[src/rtl/adder64_seq.sv]
// 64-bit add/subtract built from one time-shared 32-bit adder: low half, then high half.
// Latency 3 cycles from accept to done; start is ignored while busy, with no queuing.

module adder32 (
    input  logic [31:0] a,
    input  logic [31:0] b,
    input  logic        cin,
    output logic [31:0] sum,
    output logic        cout
);
    logic [32:0] full;

    assign full = {1'b0, a} + {1'b0, b} + {32'b0, cin};
    assign sum  = full[31:0];
    assign cout = full[32];
endmodule

module adder64_seq #(
    parameter int BORROW_OUT = 0
) (
    input  logic        clk,
    input  logic        rst,
    input  logic        start,
    input  logic        op_sub,
    input  logic [63:0] a,
    input  logic [63:0] b,
    output logic        busy,
    output logic        done,
    output logic [63:0] result,
    output logic        cout,
    output logic        overflow,
    output logic        zero,
    output logic        negative
);
    typedef enum logic [1:0] {
        IDLE = 2'd0,
        LO   = 2'd1,
        HI   = 2'd2,
        DONE = 2'd3
    } state_t;

    localparam logic BORROW_EN = (BORROW_OUT != 0);

    state_t      state;
    logic [63:0] a_q;
    logic [63:0] b_q;
    logic        sub_q;
    logic        c_q;
    logic [31:0] lo_q;

    logic [31:0] add_a;
    logic [31:0] add_b;
    logic        add_cin;
    logic [31:0] add_sum;
    logic        add_cout;

    // The single adder sees the low half in LO and the high half in HI.
    always_comb begin
        add_a   = a_q[31:0];
        add_b   = b_q[31:0];
        add_cin = sub_q;
        if (state == HI) begin
            add_a   = a_q[63:32];
            add_b   = b_q[63:32];
            add_cin = c_q;
        end
    end

    adder32 u_add (
        .a    (add_a),
        .b    (add_b),
        .cin  (add_cin),
        .sum  (add_sum),
        .cout (add_cout)
    );

    always_ff @(posedge clk or posedge rst) begin
        if (rst) begin
            state    <= IDLE;
            a_q      <= '0;
            b_q      <= '0;
            sub_q    <= 1'b0;
            c_q      <= 1'b0;
            lo_q     <= '0;
            busy     <= 1'b0;
            done     <= 1'b0;
            result   <= '0;
            cout     <= 1'b0;
            overflow <= 1'b0;
            zero     <= 1'b0;
            negative <= 1'b0;
        end else begin
            done <= 1'b0;
            case (state)
                IDLE, DONE: begin
                    if (start) begin
                        // Subtract is a + ~b + 1; the +1 enters as the low-half carry-in.
                        a_q   <= a;
                        b_q   <= op_sub ? ~b : b;
                        sub_q <= op_sub;
                        busy  <= 1'b1;
                        state <= LO;
                    end else begin
                        busy  <= 1'b0;
                        state <= IDLE;
                    end
                end
                LO: begin
                    lo_q  <= add_sum;
                    c_q   <= add_cout;
                    state <= HI;
                end
                HI: begin
                    result   <= {add_sum, lo_q};
                    cout     <= add_cout ^ (sub_q & BORROW_EN);
                    overflow <= (a_q[63] == b_q[63]) & (add_sum[31] != a_q[63]);
                    zero     <= ({add_sum, lo_q} == 64'd0);
                    negative <= add_sum[31];
                    busy     <= 1'b0;
                    done     <= 1'b1;
                    state    <= DONE;
                end
                default: begin
                    busy  <= 1'b0;
                    state <= IDLE;
                end
            endcase
        end
    end
endmodule

[config.mk]
export PLATFORM = asap7
export DESIGN_NAME = adder64_seq
export DESIGN_NICKNAME = d
export VERILOG_FILES = /design/src/rtl/adder64_seq.sv
export SDC_FILE = /design/constraint.sdc
export NUM_CORES = 1
export LEC_CHECK = 0
export ABC_AREA = 1
export BUFFER_PORTS_ARGS = -buffer_cell BUFx2_ASAP7_75t_R
export CORE_UTILIZATION = 30
export CORNER = BC
export CTS_CLUSTER_SIZE = 16
export DETAILED_ROUTE_END_ITERATION = 16
export GPL_TIMING_DRIVEN = 0
export PLACE_DENSITY = 0.46
export SYNTH_ARGS = -nofsm -noshare
export SYNTH_HDL_FRONTEND = slang
export SYNTH_SLANG_ARGS = --single-unit
[constraint.sdc]
# times in ps, capacitances in fF
create_clock -name clk -period 505 [get_ports clk]
set_input_delay 25.25 -clock clk [delete_from_list [all_inputs] [get_ports clk]]
set_output_delay 25.25 -clock clk [all_outputs]
set_load 2 [all_outputs]
# --- Word-level counts from Yosys, hierarchy flattened ---
# Cells that the tools add are included.
totals:
  ff_bits: 234
  latchBits: 0
  mem_bits_rw: 0
  romBits: 0
  word_cells: 36
  mem_count: 0
classes:
  addsub: 2
  mul: 0
  div: 0
  n_lt_le_gt_ge: 0
  eq_ne: 5
  shift: 0
  mux: 9
  bitwise_logic: 2
  n_reduce_logical: 5
ops:
  columns: ["operator", "n"]
  rows:
  - ["$logic_not A64 Y1", 1]
  - ["$mux W32", 2]
  - ["$mux W64", 1]
  - ["$not A64 Y64", 1]
  - ["$add A32 B32 Y33", 1]
  - ["$add A33 B1 Y33", 1]
  - ["$pmux W2 S3", 1]
  - ["$eq A2 B2 Y1 const B", 2]
  - ["$mux W1", 4]
  - ["$eq A2 B1 Y1 const B", 1]
  - ["$logic_not A2 Y1", 1]
  - ["$pmux W1 S2", 1]
  - ["$reduce_and A2 Y1", 1]
  - ["$reduce_bool A2 Y1", 1]
  - ["$reduce_or A2 Y1", 1]
  - ["$and A1 B1 Y1", 1]
  - ["$eq A1 B1 Y1", 1]
  - ["$ne A1 B1 Y1", 1]

# --- Logic depth before layout (Yosys ltp) ---
# Gate-level depths: netlist (run 1).
depth:
  depth_word: 6
  mapped_depth: 26

# --- By module ---
# A second synthesis (run 1) with hierarchy kept.
hier_totals:
  hier_cells: 1558
  hier_area_um2: 215.303
modules_own_cells:
  columns: ["module", "n_inst", "cells_per_inst", "area_per_inst_um2", "seq_area_each_um2"]
  rows:
  - ["adder64_seq", 1, 1120, 169.799, 88.326]
  - ["adder32", 1, 438, 45.504, 0.000]

# --- Worst setup path before layout (run 1) ---
# OpenSTA, ideal clock, no wires.
synth_timing:
  path_kind: "flip-flop to flip-flop"
  start: "reg state[1]"
  end: "reg zero"
  arrival_ps: 464.3
  setup_slack_ps: 34.5
  stages_incl_launch_ff: 27
  path_buffers: 6
  synth_period_minus_slack_ps: 470.5
  cell_sequence: "DFFASRHQNx1 -> BUFx6f -> INVx4 -> NAND2x2 -> BUFx6f -> BUFx6f -> BUFx6f -> BUFx2 -> BUFx2 -> OAI21x1 -> FAx1 -> INVx1 -> FAx1 -> AND2x2 -> AND3x1 -> NAND2x1 -> NOR2x1 -> NAND3x1 -> NOR2x1 -> NAND2x1 -> AOI21x1 -> NAND2x1 -> NOR2x1 -> NAND3x1 -> NOR2x1 -> NAND3x1 -> OAI21x1"
synth_between:
  elab_chain_cells: 5
synth_lines:
  columns: ["item", "line", "text"]
  rows:
  - ["start, declared", "44", "state_t state;"]
  - ["start signal, assigned", "79", "state <= IDLE;"]
  - ["start signal, assigned", "102", "state <= LO;"]
  - ["start signal, assigned", "105", "state <= IDLE;"]
  - ["$eq A2 B2 Y1 (*)", "62, 94", null]
  - ["$mux W32", "62", "if (state == HI) begin"]
  - ["$add A32 B32 Y33", "13", "assign full = {1'b0, a} + {1'b0, b} + {32'b0, cin};"]
  - ["$add A33 B1 Y33", "13", null]
  - ["$logic_not A64 Y1", "117", "zero <= ({add_sum, lo_q} == 64'd0);"]
  - ["end signal, assigned", "117", null]
  - ["end, declared", "32", "output logic zero,"]
# Every way passes the cells marked *; elsewhere a longest branch is shown, timed or not.
# A chain may end at the register's enable or synchronous reset.

# --- Worst setup path after layout (run 1) ---
# Ends and elaborated chain as after synthesis.

==> results of run 1 <==
## registers in the layout, summed over array words and instances, names as in the netlist, 2 cells and up
| register | count |
|---|---|
| b_q | 64 |
| lo_q | 32 |
| state | 2 |
| a_q | 64 |
| result | 64 |
## metrics by stage
step	hold WS, ps	cell area [µm²]	worst slack [ps]	utilization (%)	instances
6_report	5.005	303.8	36.59	38.90	2845
4_1_cts	0.04449	303.8	37.15	38.90	2845
5_1_grt	1.845	303.8	17.81	38.90	2845
3_5_place_dp	40.15	270.6	-64.52	34.66	2450
3_3_place_gp	40.08	269.3	-139.0	34.49	2446
2_1_floorplan	27.58	247.2	34.53	-	1988
## how the worst max path moves through the flow
stage / from / endpoint / slack (ps) / cells after the start
floorplan: state[1] / zero / 35 / 26
global placement: rst / b_q[27] / -139 / 2
detailed placement: state[1] / zero / -65 / 26
CTS: state[1] / zero / 37 / 25
global route: state[1] / zero / 18 / 25
finish: state[1] / zero / 37 / 25
## layer usage
| layer | up-vias | global-route usage (%) | share of wire (%) |
|---|---|---|---|
| M1 | 6966 | - | - |
| M6 | 0 | 0 | 0 |
| M4 | 125 | 1.435 | 4.9 |
| M7 | - | 0 | 0 |
| M5 | 0 | 1.199 | 2.3 |
| M2 | 10166 | 21.08 | 43 |
| M3 | 652 | 18.67 | 50 |
## worst min-delay path, cell delays in order
cell and delay, ps:
BUFx2 10, BUFx2 12, BUFx2 12, AO21x1 14, BUFx2 12
## cell families (layout without fill, tap and decap cells)
logic type,Yosys count,count (layout),synth area share [%]
buf+inv,261,860,6.457
xor+xnor,137,137,9.274
other cells,1,233,0.01845
compound gates,467,467,20.23
fa+ha+maj,2,2,0.1722
flops,233,233,37.25
simple gates,655,655,26.60
## cell usage in the layout, fill, tap and decap left out, types with 11 or more instances in the layout
| cell | n |
|---|---|
| XOR2x2 | 111 |
| INVx1 | 171 |
| BUFx2 | 634 |
| AND2x2 | 29 |
| BUFx16f | 20 |
| AOI21x1 | 81 |
| OAI21x1 | 146 |
| XNOR2x2 | 25 |
| TIEHIx1 | 233 |
| DFFASRHQNx1 | 233 |
| NOR2x1 | 326 |
| NAND2x1 | 204 |
| NAND3x1 | 46 |
| AO21x1 | 231 |
| BUFx3 | 11 |
| NAND2x2 | 22 |
## area by class of cell
class / count / share of cell area (%)
clock buffer: 19 / 1.862
clock inverter: 1 / 0.03360
buffer: 81 / 2.380
tap: 258 / 2.476
multi-input combinational: 1261 / 43.91
sequential: 233 / 29.07
inverter: 178 / 2.620
timing repair buffer: 581 / 14.28
tie: 233 / 3.355
## timing repair
item | CTS | global route
setup endpoints to repair | 2 | 0
hold buffers | 374 | 0
hold endpoints to repair | 157 | 0
setup buffers | 3 | 0
gates resized for setup | 0 | 0
==> reports/results.ini, run 1 <==
[status]
outcome = finished clean

[flow_run]
maxCapViolCount = 0

[worst_setup_path]
crit_fanout = 28
crit_path_top_delay_cell = DFFASRHQNx1
cp_data_arrival_time_ps = 528
path_class = flip-flop to flip-flop
cp_num_buf_inv = 7
worst_setup_path_start_kind = flip-flop
cpPeakStageDelay_ps = 49
r2r-end = zero
worstRegToRegCells = 25
critical_path.top_delay_family = simple AND/OR/NAND/NOR gates
end_kind = flip-flop
r2r_setup_slack_ps = 37
rr_startpoint = state[1]
worstPathRequired_ps = 565

[floorplanning]
io_pins = 202
die_x_um = 30.11
design.core.area_um2 = 780.9
row_count = 103
die_h_um = 30.11
start_util_pct = 30.36
dieArea_um2 = 906.7

[logic_synthesis]
seq_area_frac_synth_pct = 37.25
avgSynthCellArea_um2 = 0.1350
post-synth-top-count-cell = NOR2x1
syn-instance-count = 1756
synth_top_cell_by_area = DFFASRHQNx1
synth_flop_cell = DFFASRHQNx1
synth_common_cells = NOR2x1 (326), DFFASRHQNx1 (233), AO21x1 (231), NAND2x1 (204), INVx1 (172)
syn_area_um2 = 237.1
yosysUniqueCellTypes = 32
netlist.area_leader.share_pct = 37.25
synthTopCellsByArea = DFFASRHQNx1 (37%), NOR2x1 (12%), AO21x1 (8.5%)
yosysWarnings = 1
ys_ff_latch = 233
async_reset_ff_share_pct = 100.0

[layout]
layout-drive-gt1-share_pct = 34.40
n_antenna_cell = 0
register_area_um2 = 88.33
area_growth_pct = 28.14
filler_cell_count = 4160
layout.nets = 2721
multi_input_area_um2 = 133.4

[timing]
fmax_ghz = 2.135
rsz0062_at_grt = no
setup_violations = 0
final.setup.tns_ps = 0
fin_crit_sh_pct = 92.75
min_period_ps = 468.4
hold_viol_final = 0
fin_worst_skew_ps = 8.045
relSlewSlack_pct = 65.54
drv_slew = 0
tightest_slew_ps = 110.3

[clocking]
cts.clk_slew.worst_paths_ps = 11
clock_sinks = 233
cts_tree = done
cts_root_buffer = BUFx8
clkLatencyLatePin_ps = 69
htreeDepth = 1
clk_path_buf_depth = 3
cts_buffers = 18

[global_routing]
grt-ovfl-total = 0
grt_pass1_vias = 17194
grt_use_total_pct = 8.758
grt_max_degree = 58
grt_first_pass_wirelength_mm = 9.800

[worst_hold_path]
holdPathEnd = a_q[50]
whs_path_depth = 5
hold_start = a[50]
worst_hold_path_type = primary input to flip-flop

[placement]
hpwl_mm = 5.285
gp_congestion = 0.5874
io_buffers = 200

[route]
ant_nets = 0
wl_per_cell_um = 2.315
vias = 17909
wl_m2_mm = 2.800
viasPerCell = 6.295
dr_wl_m4_um = 323
drtIter0Drc = 257
drt-total-wl_mm = 6.585
drtPass1Iterations = 4
dr_wl_m3_mm = 3.310
route.detailed.drc = 0

Power of run 1 is not shown: default switching activity piles up to over one toggle a cycle in this logic, so the estimate is an artifact.
==> inputs of run 2 (changes only) <==
--- a/config.mk
+++ b/config.mk
@@ -5,14 +5,14 @@
 export SDC_FILE = /design/constraint.sdc
 export NUM_CORES = 1
 export LEC_CHECK = 0
-export ABC_AREA = 1
 export BUFFER_PORTS_ARGS = -buffer_cell BUFx2_ASAP7_75t_R
+export CORE_ASPECT_RATIO = 0.75
 export CORE_UTILIZATION = 30
 export CORNER = BC
 export CTS_CLUSTER_SIZE = 16
 export DETAILED_ROUTE_END_ITERATION = 16
 export GPL_TIMING_DRIVEN = 0
-export PLACE_DENSITY = 0.46
+export PLACE_DENSITY = 0.47
 export SYNTH_ARGS = -nofsm -noshare
 export SYNTH_HDL_FRONTEND = slang
 export SYNTH_SLANG_ARGS = --single-unit
==> reports/results.ini, run 2 <==
[flow_run]
maxCapViolCount = 0  ; unchanged

[worst_setup_path]
worstRegToRegCells = 17  ; -32%
cp_data_arrival_time_ps = 549  ; +21 ps
crit_cells = 17  ; -32%
end_kind = flip-flop
path_class = flip-flop to flip-flop
crit_fanout = 37  ; +32%
worst_setup_path_start_kind = flip-flop
crit_chain = BUFx6f -> INVx6 -> NAND2x2 -> BUFx4f -> BUFx3 -> AOI21x1 -> FAx1 -> INVx1 -> FAx1 -> OA33x2 -> OA211x2 -> OA21x2 -> XNOR2x2 -> AND5x2 -> AND5x1 -> AND5x1 -> AO32x2
crit_path_top_delay_cell = DFFASRHQNx1
cp_num_buf_inv = 5  ; -2
cpPeakStageDelay_ps = 42  ; -7 ps
worstPathRequired_ps = 558  ; -6 ps
critical_path.top_delay_family = compound AO/OA/AOI/OAI gates

[timing]
relSlewSlack_pct = 56.08  ; -9.5 points
tightest_slew_ps = 140.5  ; +30.28 ps
hold_viol_final = 0  ; unchanged
drv_slew = 0  ; unchanged
fin_crit_sh_pct = 98.25  ; +5.5 points
final.setup.tns_ps = 0  ; unchanged
rsz0062_at_grt = no
fin_worst_skew_ps = 6.468  ; -1.576 ps
fmax_ghz = 2.015  ; -5.6%
min_period_ps = 496.2  ; +27.77 ps
setup_violations = 0  ; unchanged

[logic_synthesis]
syn_area_um2 = 213.2  ; -10%
synth_comb_area_leader = compound AO/OA/AOI/OAI gates
ys_ff_latch = 233  ; unchanged
syn-instance-count = 1455  ; -17%
synth_compound_area_share_pct = 20.26  ; +0.038 points
synthSimpleGateAreaFrac_pct = 20.01  ; -6.6 points
synthTopCellsByArea = DFFASRHQNx1 (41%), OA21x2 (11%), NAND2x1 (7.3%)
synth_flop_cell = DFFASRHQNx1
netlist.area_leader.share_pct = 41.43  ; +4.2 points
post-synth-top-count-cell = DFFASRHQNx1
async_reset_ff_share_pct = 100.0  ; unchanged
seq_area_frac_synth_pct = 41.43  ; +4.2 points
yosysWarnings = 1  ; unchanged
synth-xor-area-share_pct = 11.36  ; +2.1 points
yosysUniqueCellTypes = 42  ; +31%
avgSynthCellArea_um2 = 0.1465  ; +8.5%
synth_top_cell_by_area = DFFASRHQNx1
synth_common_cells = DFFASRHQNx1 (233), OA21x2 (229), NAND2x1 (177), BUFx2 (80), INVx1 (78)
synth-adder-area-share_pct = 2.223  ; +2.1 points

[clocking]
clock_sinks = 233  ; unchanged
cts_tree = done
clk_path_buf_depth = 3  ; unchanged
cts_buffers = 18  ; unchanged
cts.clk_slew.worst_paths_ps = 11  ; about the same
cts_root_buffer = BUFx8
clkLatencyLatePin_ps = 69  ; about the same
htreeDepth = 1  ; unchanged

[global_routing]
grt_max_degree = 54  ; -6.9%
grt_first_pass_wirelength_mm = 9.173  ; -6.4%
grt-ovfl-total = 0  ; unchanged
m4_usage_pct = 1.570  ; +0.14 points
grt_use_total_pct = 9.003  ; +0.24 points
grt_util_m2_pct = 24.50  ; +3.4 points
grt_pass1_vias = 15363  ; -11%
top_usage_layer = M2
use_m3_pct = 16.44  ; -2.2 points

[layout]
final_cell_mix = BUFx2 (591), DFFASRHQNx1 (233), TIEHIx1 (233)
layout-drive-gt1-share_pct = 55.92  ; +22 points
layout.nets = 2360  ; -13%
mostFrequentLayoutCell = BUFx2
utilization_pct = 38.96  ; +0.056 points
n_antenna_cell = 0  ; unchanged
top_regs = a_q x64, b_q x64, result x64
area_growth_pct = 28.86

[route]
vias = 16904  ; -5.6%
drt-total-wl_mm = 6.324  ; -4.0%
wl_per_cell_um = 2.591  ; +12%
ant_nets = 0  ; unchanged
drtPass1Iterations = 3  ; -1
route.detailed.drc = 0  ; unchanged
viasPerCell = 6.925  ; +10%
drtIter0Drc = 307  ; +19%

[placement]
io_buffers = 200  ; unchanged
hpwl_mm = 4.824  ; -8.7%
gp_congestion = 0.5764  ; -1.9%

[floorplanning]
die_x_um = 32.78  ; +8.9%
start_util_pct = 30.23  ; -0.13 points
dieArea_um2 = 822.3  ; -9.3%
design.core.area_um2 = 705.2  ; -9.7%
io_pins = 202  ; unchanged
die_h_um = 25.09  ; -17%
row_count = 85  ; -17%

[worst_hold_path]
worst_hold_path_type = primary input to flip-flop
whs_path_depth = 4  ; -1

[status]
outcome = finished clean

-- run 2: cell types whose count changed after synthesis, moves of 32 or more --
cell,delta
OAI21x1,-140
AOI21x1,-47
NAND3x1,-46
INVx1,-94
OR2x2,+71
OA211x2,+32
NOR2x1,-295
AND3x1,+37
AND2x2,+37
XNOR2x2,+50
AO21x1,-164
OA21x2,+226
XOR2x2,-35
MAJx2,+33
-- run 2: through the flow --
step / worst slack [ps] / instances / hold slack (ps) / cell area [µm²]
4_1_cts: 5.385 / 2442 / 0.1710 / 274.8
3_5_place_dp: -75.58 / 2105 / 38.94 / 245.8
3_3_place_gp: -142.8 / 2100 / 41.66 / 244.1
5_1_grt: 0.2965 / 2441 / 0.5225 / 274.7
6_report: 8.828 / 2441 / 3.594 / 274.7
2_1_floorplan: 2.599 / 1687 / 28.19 / 223.4
-- run 2: repair_timing --
action	4_1_cts	5_1_grt
resized for setup	0	2
setup buffers	3	0
endpoints found under the setup margin	5	1
cloned	0	0
endpoints found under the hold margin	160	0
pin swaps	1	0
hold buffers	316	0
-- run 2: layout make-up --
| cell class | count | area [µm²] |
|---|---|---|
| multi-input cells | 1057 | 114.8 |
| fillers | 3660 | 430.4 |
| flip-flops and latches | 233 | 88.33 |
| well taps | 213 | 6.211 |
| inverters | 80 | 3.616 |
| clock buffers | 21 | 5.905 |
| clock inverters | 1 | 0.07290 |
| plain buffers | 79 | 6.094 |
| repair buffers | 524 | 39.48 |
| tie cells | 233 | 10.19 |
-- run 2: path summary, 6_finish.rpt --
| path | start | endpoint | slack [ps] |
|---|---|---|---|
| worst max-delay path | state[1] | zero | 9 |
| worst min-delay path | b[0] | b_q[0] | 4 |
| worst max register to register | state[1] | zero | 9 |
| worst min register to register | busy | busy | 45 |
| max in group asynchronous | rst | a_q[8] | 370 |
| min in group asynchronous | rst | b_q[24] | 13 |
-- run 2: cell families (layout without fill, tap and decap cells) --
group / count (synthesis) / count (layout)
fa+ha+maj: 35 / 35
flops: 233 / 233
buf+inv: 164 / 705
other cells: 1 / 233
compound gates: 403 / 403
simple gates: 468 / 468
xor+xnor: 151 / 151
-- run 2: metal layers --
layer | wire length [µm] | up-vias
M2 | 2950 | 9728
M4 | 399 | 160
M1 | - | 6199
M7 | 0 | -
M5 | 176 | 0
M6 | 0 | 0
M3 | 2797 | 817
-- run 2: tightest hold or removal path: cells and delay by family --
kind            cells  cell delay [ps]
buf+inv             2               23
xor+xnor            1               18
compound gates      1               15
Power of run 2 is left out for the same reason.
==> inputs of run 3 (changes only) <==
--- a/config.mk
+++ b/config.mk
@@ -5,6 +5,7 @@
 export SDC_FILE = /design/constraint.sdc
 export NUM_CORES = 1
 export LEC_CHECK = 0
+export ABC_AREA = 1
 export BUFFER_PORTS_ARGS = -buffer_cell BUFx2_ASAP7_75t_R
 export CORE_ASPECT_RATIO = 0.75
 export CORE_UTILIZATION = 30
@@ -12,7 +13,7 @@
 export CTS_CLUSTER_SIZE = 16
 export DETAILED_ROUTE_END_ITERATION = 16
 export GPL_TIMING_DRIVEN = 0
-export PLACE_DENSITY = 0.47
+export PLACE_DENSITY = 0.46
 export SYNTH_ARGS = -nofsm -noshare
 export SYNTH_HDL_FRONTEND = slang
 export SYNTH_SLANG_ARGS = --single-unit
==> reports/results.ini, run 3 (synthesis results as in run 1) <==
[worst_setup_path]
rr_startpoint = state[1]
crit_fanout = 28  ; -24%
cp_data_arrival_time_ps = 539  ; -10 ps
r2r-end = zero
path_class = flip-flop to flip-flop
worstPathRequired_ps = 569  ; +10 ps
worstRegToRegCells = 25  ; +8
worst_setup_path_start_kind = flip-flop
r2r_setup_slack_ps = 30  ; +21 ps
end_kind = flip-flop

[timing]
relSlewSlack_pct = 55.41  ; -0.67 points
hold_viol_final = 0  ; unchanged
tightest_slew_ps = 142.7  ; +2.137 ps
drv_slew = 0  ; unchanged
rsz0062_at_grt = no
min_period_ps = 475.4  ; -20.80 ps
fmax_ghz = 2.104  ; +4.4%
fin_crit_sh_pct = 94.13  ; -4.1 points
final.setup.tns_ps = 0  ; unchanged
fin_worst_skew_ps = 6.934  ; +0.4655 ps
setup_violations = 0  ; unchanged

[placement]
io_buffers = 200  ; unchanged
gp_congestion = 0.5994  ; +4.0%
hpwl_mm = 5.470  ; +13%

[floorplanning]
row_count = 89  ; +4.7%
design.core.area_um2 = 778.6  ; +10%
die_x_um = 34.46  ; +5.1%
start_util_pct = 30.45  ; +0.22 points
io_pins = 202  ; unchanged
dieArea_um2 = 907.8  ; +10%
die_h_um = 26.35  ; +5.0%

[route]
ant_nets = 0  ; unchanged
wl_per_cell_um = 2.465  ; -4.9%
drt-total-wl_mm = 6.869  ; +8.6%
drtIter0Drc = 213  ; -31%
route.detailed.drc = 0  ; unchanged
viasPerCell = 6.567  ; -5.2%
vias = 18301  ; +8.3%
drtPass1Iterations = 4  ; +1

[global_routing]
grt_util_m2_pct = 24.27  ; -0.23 points
grt_use_total_pct = 9.066  ; +0.063 points
grt-ovfl-total = 0  ; unchanged
top_usage_layer = M2
use_m3_pct = 17.10  ; +0.67 points
grt_first_pass_wirelength_mm = 10.23  ; +11%
grt_pass1_vias = 17314  ; +13%
m4_usage_pct = 1.618  ; +0.047 points
grt_max_degree = 53  ; -1.9%

[clocking]
cts_buffers = 18  ; unchanged
clk_path_buf_depth = 3  ; unchanged
clkLatencyLatePin_ps = 69  ; about the same
cts_tree = done
cts_root_buffer = BUFx8
cts.clk_slew.worst_paths_ps = 12  ; about the same
post_cts_resized = 0  ; unchanged
clock_sinks = 233  ; unchanged
htreeDepth = 1  ; unchanged

[layout]
layout.nets = 2698  ; +14%
mostFrequentLayoutCell = BUFx2
n_antenna_cell = 0  ; unchanged
layout-drive-gt1-share_pct = 33.81  ; -22 points
final_cell_mix = BUFx2 (610), NOR2x1 (326), DFFASRHQNx1 (233), TIEHIx1 (233), AO21x1 (231)
top_regs = a_q x64, b_q x64, result x64
register_area_um2 = 88.33  ; unchanged
filler_cell_count = 4140  ; +13%
area_growth_pct = 27.00
multi_input_area_um2 = 133.4  ; +16%

[worst_hold_path]
holdPathEnd = a_q[19]
hold_start = a[19]
worst_hold_path_type = primary input to flip-flop
whs_path_depth = 5  ; +1

[flow_run]
maxCapViolCount = 0  ; unchanged

[status]
outcome = finished clean

## run 3: cell count changes in the layout (fill, tap and decap cells not counted), sizes merged, moves of 71 or more
cell   before  now
AO21       68  231
INV        81  179
NOR2       31  336
OA21      229    3
OAI21       6  146
OR2        72    1
## run 3: worst max-delay path: stages (launching register included)
cell	delay, ps
DFFASRHQNx1	46
BUFx6f	21
INVx4	10
NAND2x2	9
BUFx6f	18
BUFx6f	22
BUFx6f	20
OAI21x1	25
FAx1	27
INVx1	26
FAx1	34
BUFx3	18
AND2x2	14
AND3x1	13
NAND2x1	9
NOR2x1	13
NAND3x1	15
NOR2x1	10
NAND2x1	12
AOI21x1	8
NAND2x1	10
NOR2x1	12
NAND3x1	12
NOR2x1	12
NAND3x1	16
OAI21x1	8
## run 3: final cells by class
cell class              count  area share (%)
plain buffers              81           2.402
clock buffers              19           1.879
clock inverters             1         0.03390
inverters                 178           2.644
multi-input cells        1261           44.31
flip-flops and latches    233           29.33
well taps                 223           2.160
tie cells                 233           3.385
repair buffers            558           13.86
## run 3: per-layer routing
metal  vias to the layer above  wire, µm
M5                           0       165
M1                        6920         -
M4                         151       391
M3                         759      3079
M2                       10471      3234
M7                           -         0
M6                           0         0
## run 3: worst max-delay path by stage
stage                     cells after the start     end  slack, ps  startpoint
after detailed placement                     26    zero        -62    state[1]
after floorplan                              26    zero         35    state[1]
after global routing                         25    zero         10    state[1]
final                                        25    zero         30    state[1]
after CTS                                    26    zero          6    state[1]
after global placement                        2  a_q[9]       -150         rst
## run 3: metrics by stage
| stage | setup slack (ps) | utilization [%] | hold WS, ps | cells | cell area (µm²) |
|---|---|---|---|---|---|
| global placement | -150.0 | 34.46 | 40.04 | 2411 | 268.3 |
| detailed placement | -62.06 | 34.63 | 40.22 | 2415 | 269.6 |
| floorplan | 34.53 | - | 27.58 | 1988 | 247.2 |
| finish | 29.62 | 38.67 | 5.777 | 2787 | 301.1 |
| global route | 10.47 | 38.67 | 2.134 | 2787 | 301.1 |
| CTS | 5.989 | 38.67 | 0.01080 | 2787 | 301.1 |
## run 3: repair_timing
action,in CTS,in global routing
hold buffers,349,1
pin swaps,1,3
setup endpoints to repair,2,1
setup buffers,4,0
hold endpoints to repair,174,3
gates cloned,0,0
Power of run 3 is left out for the same reason.
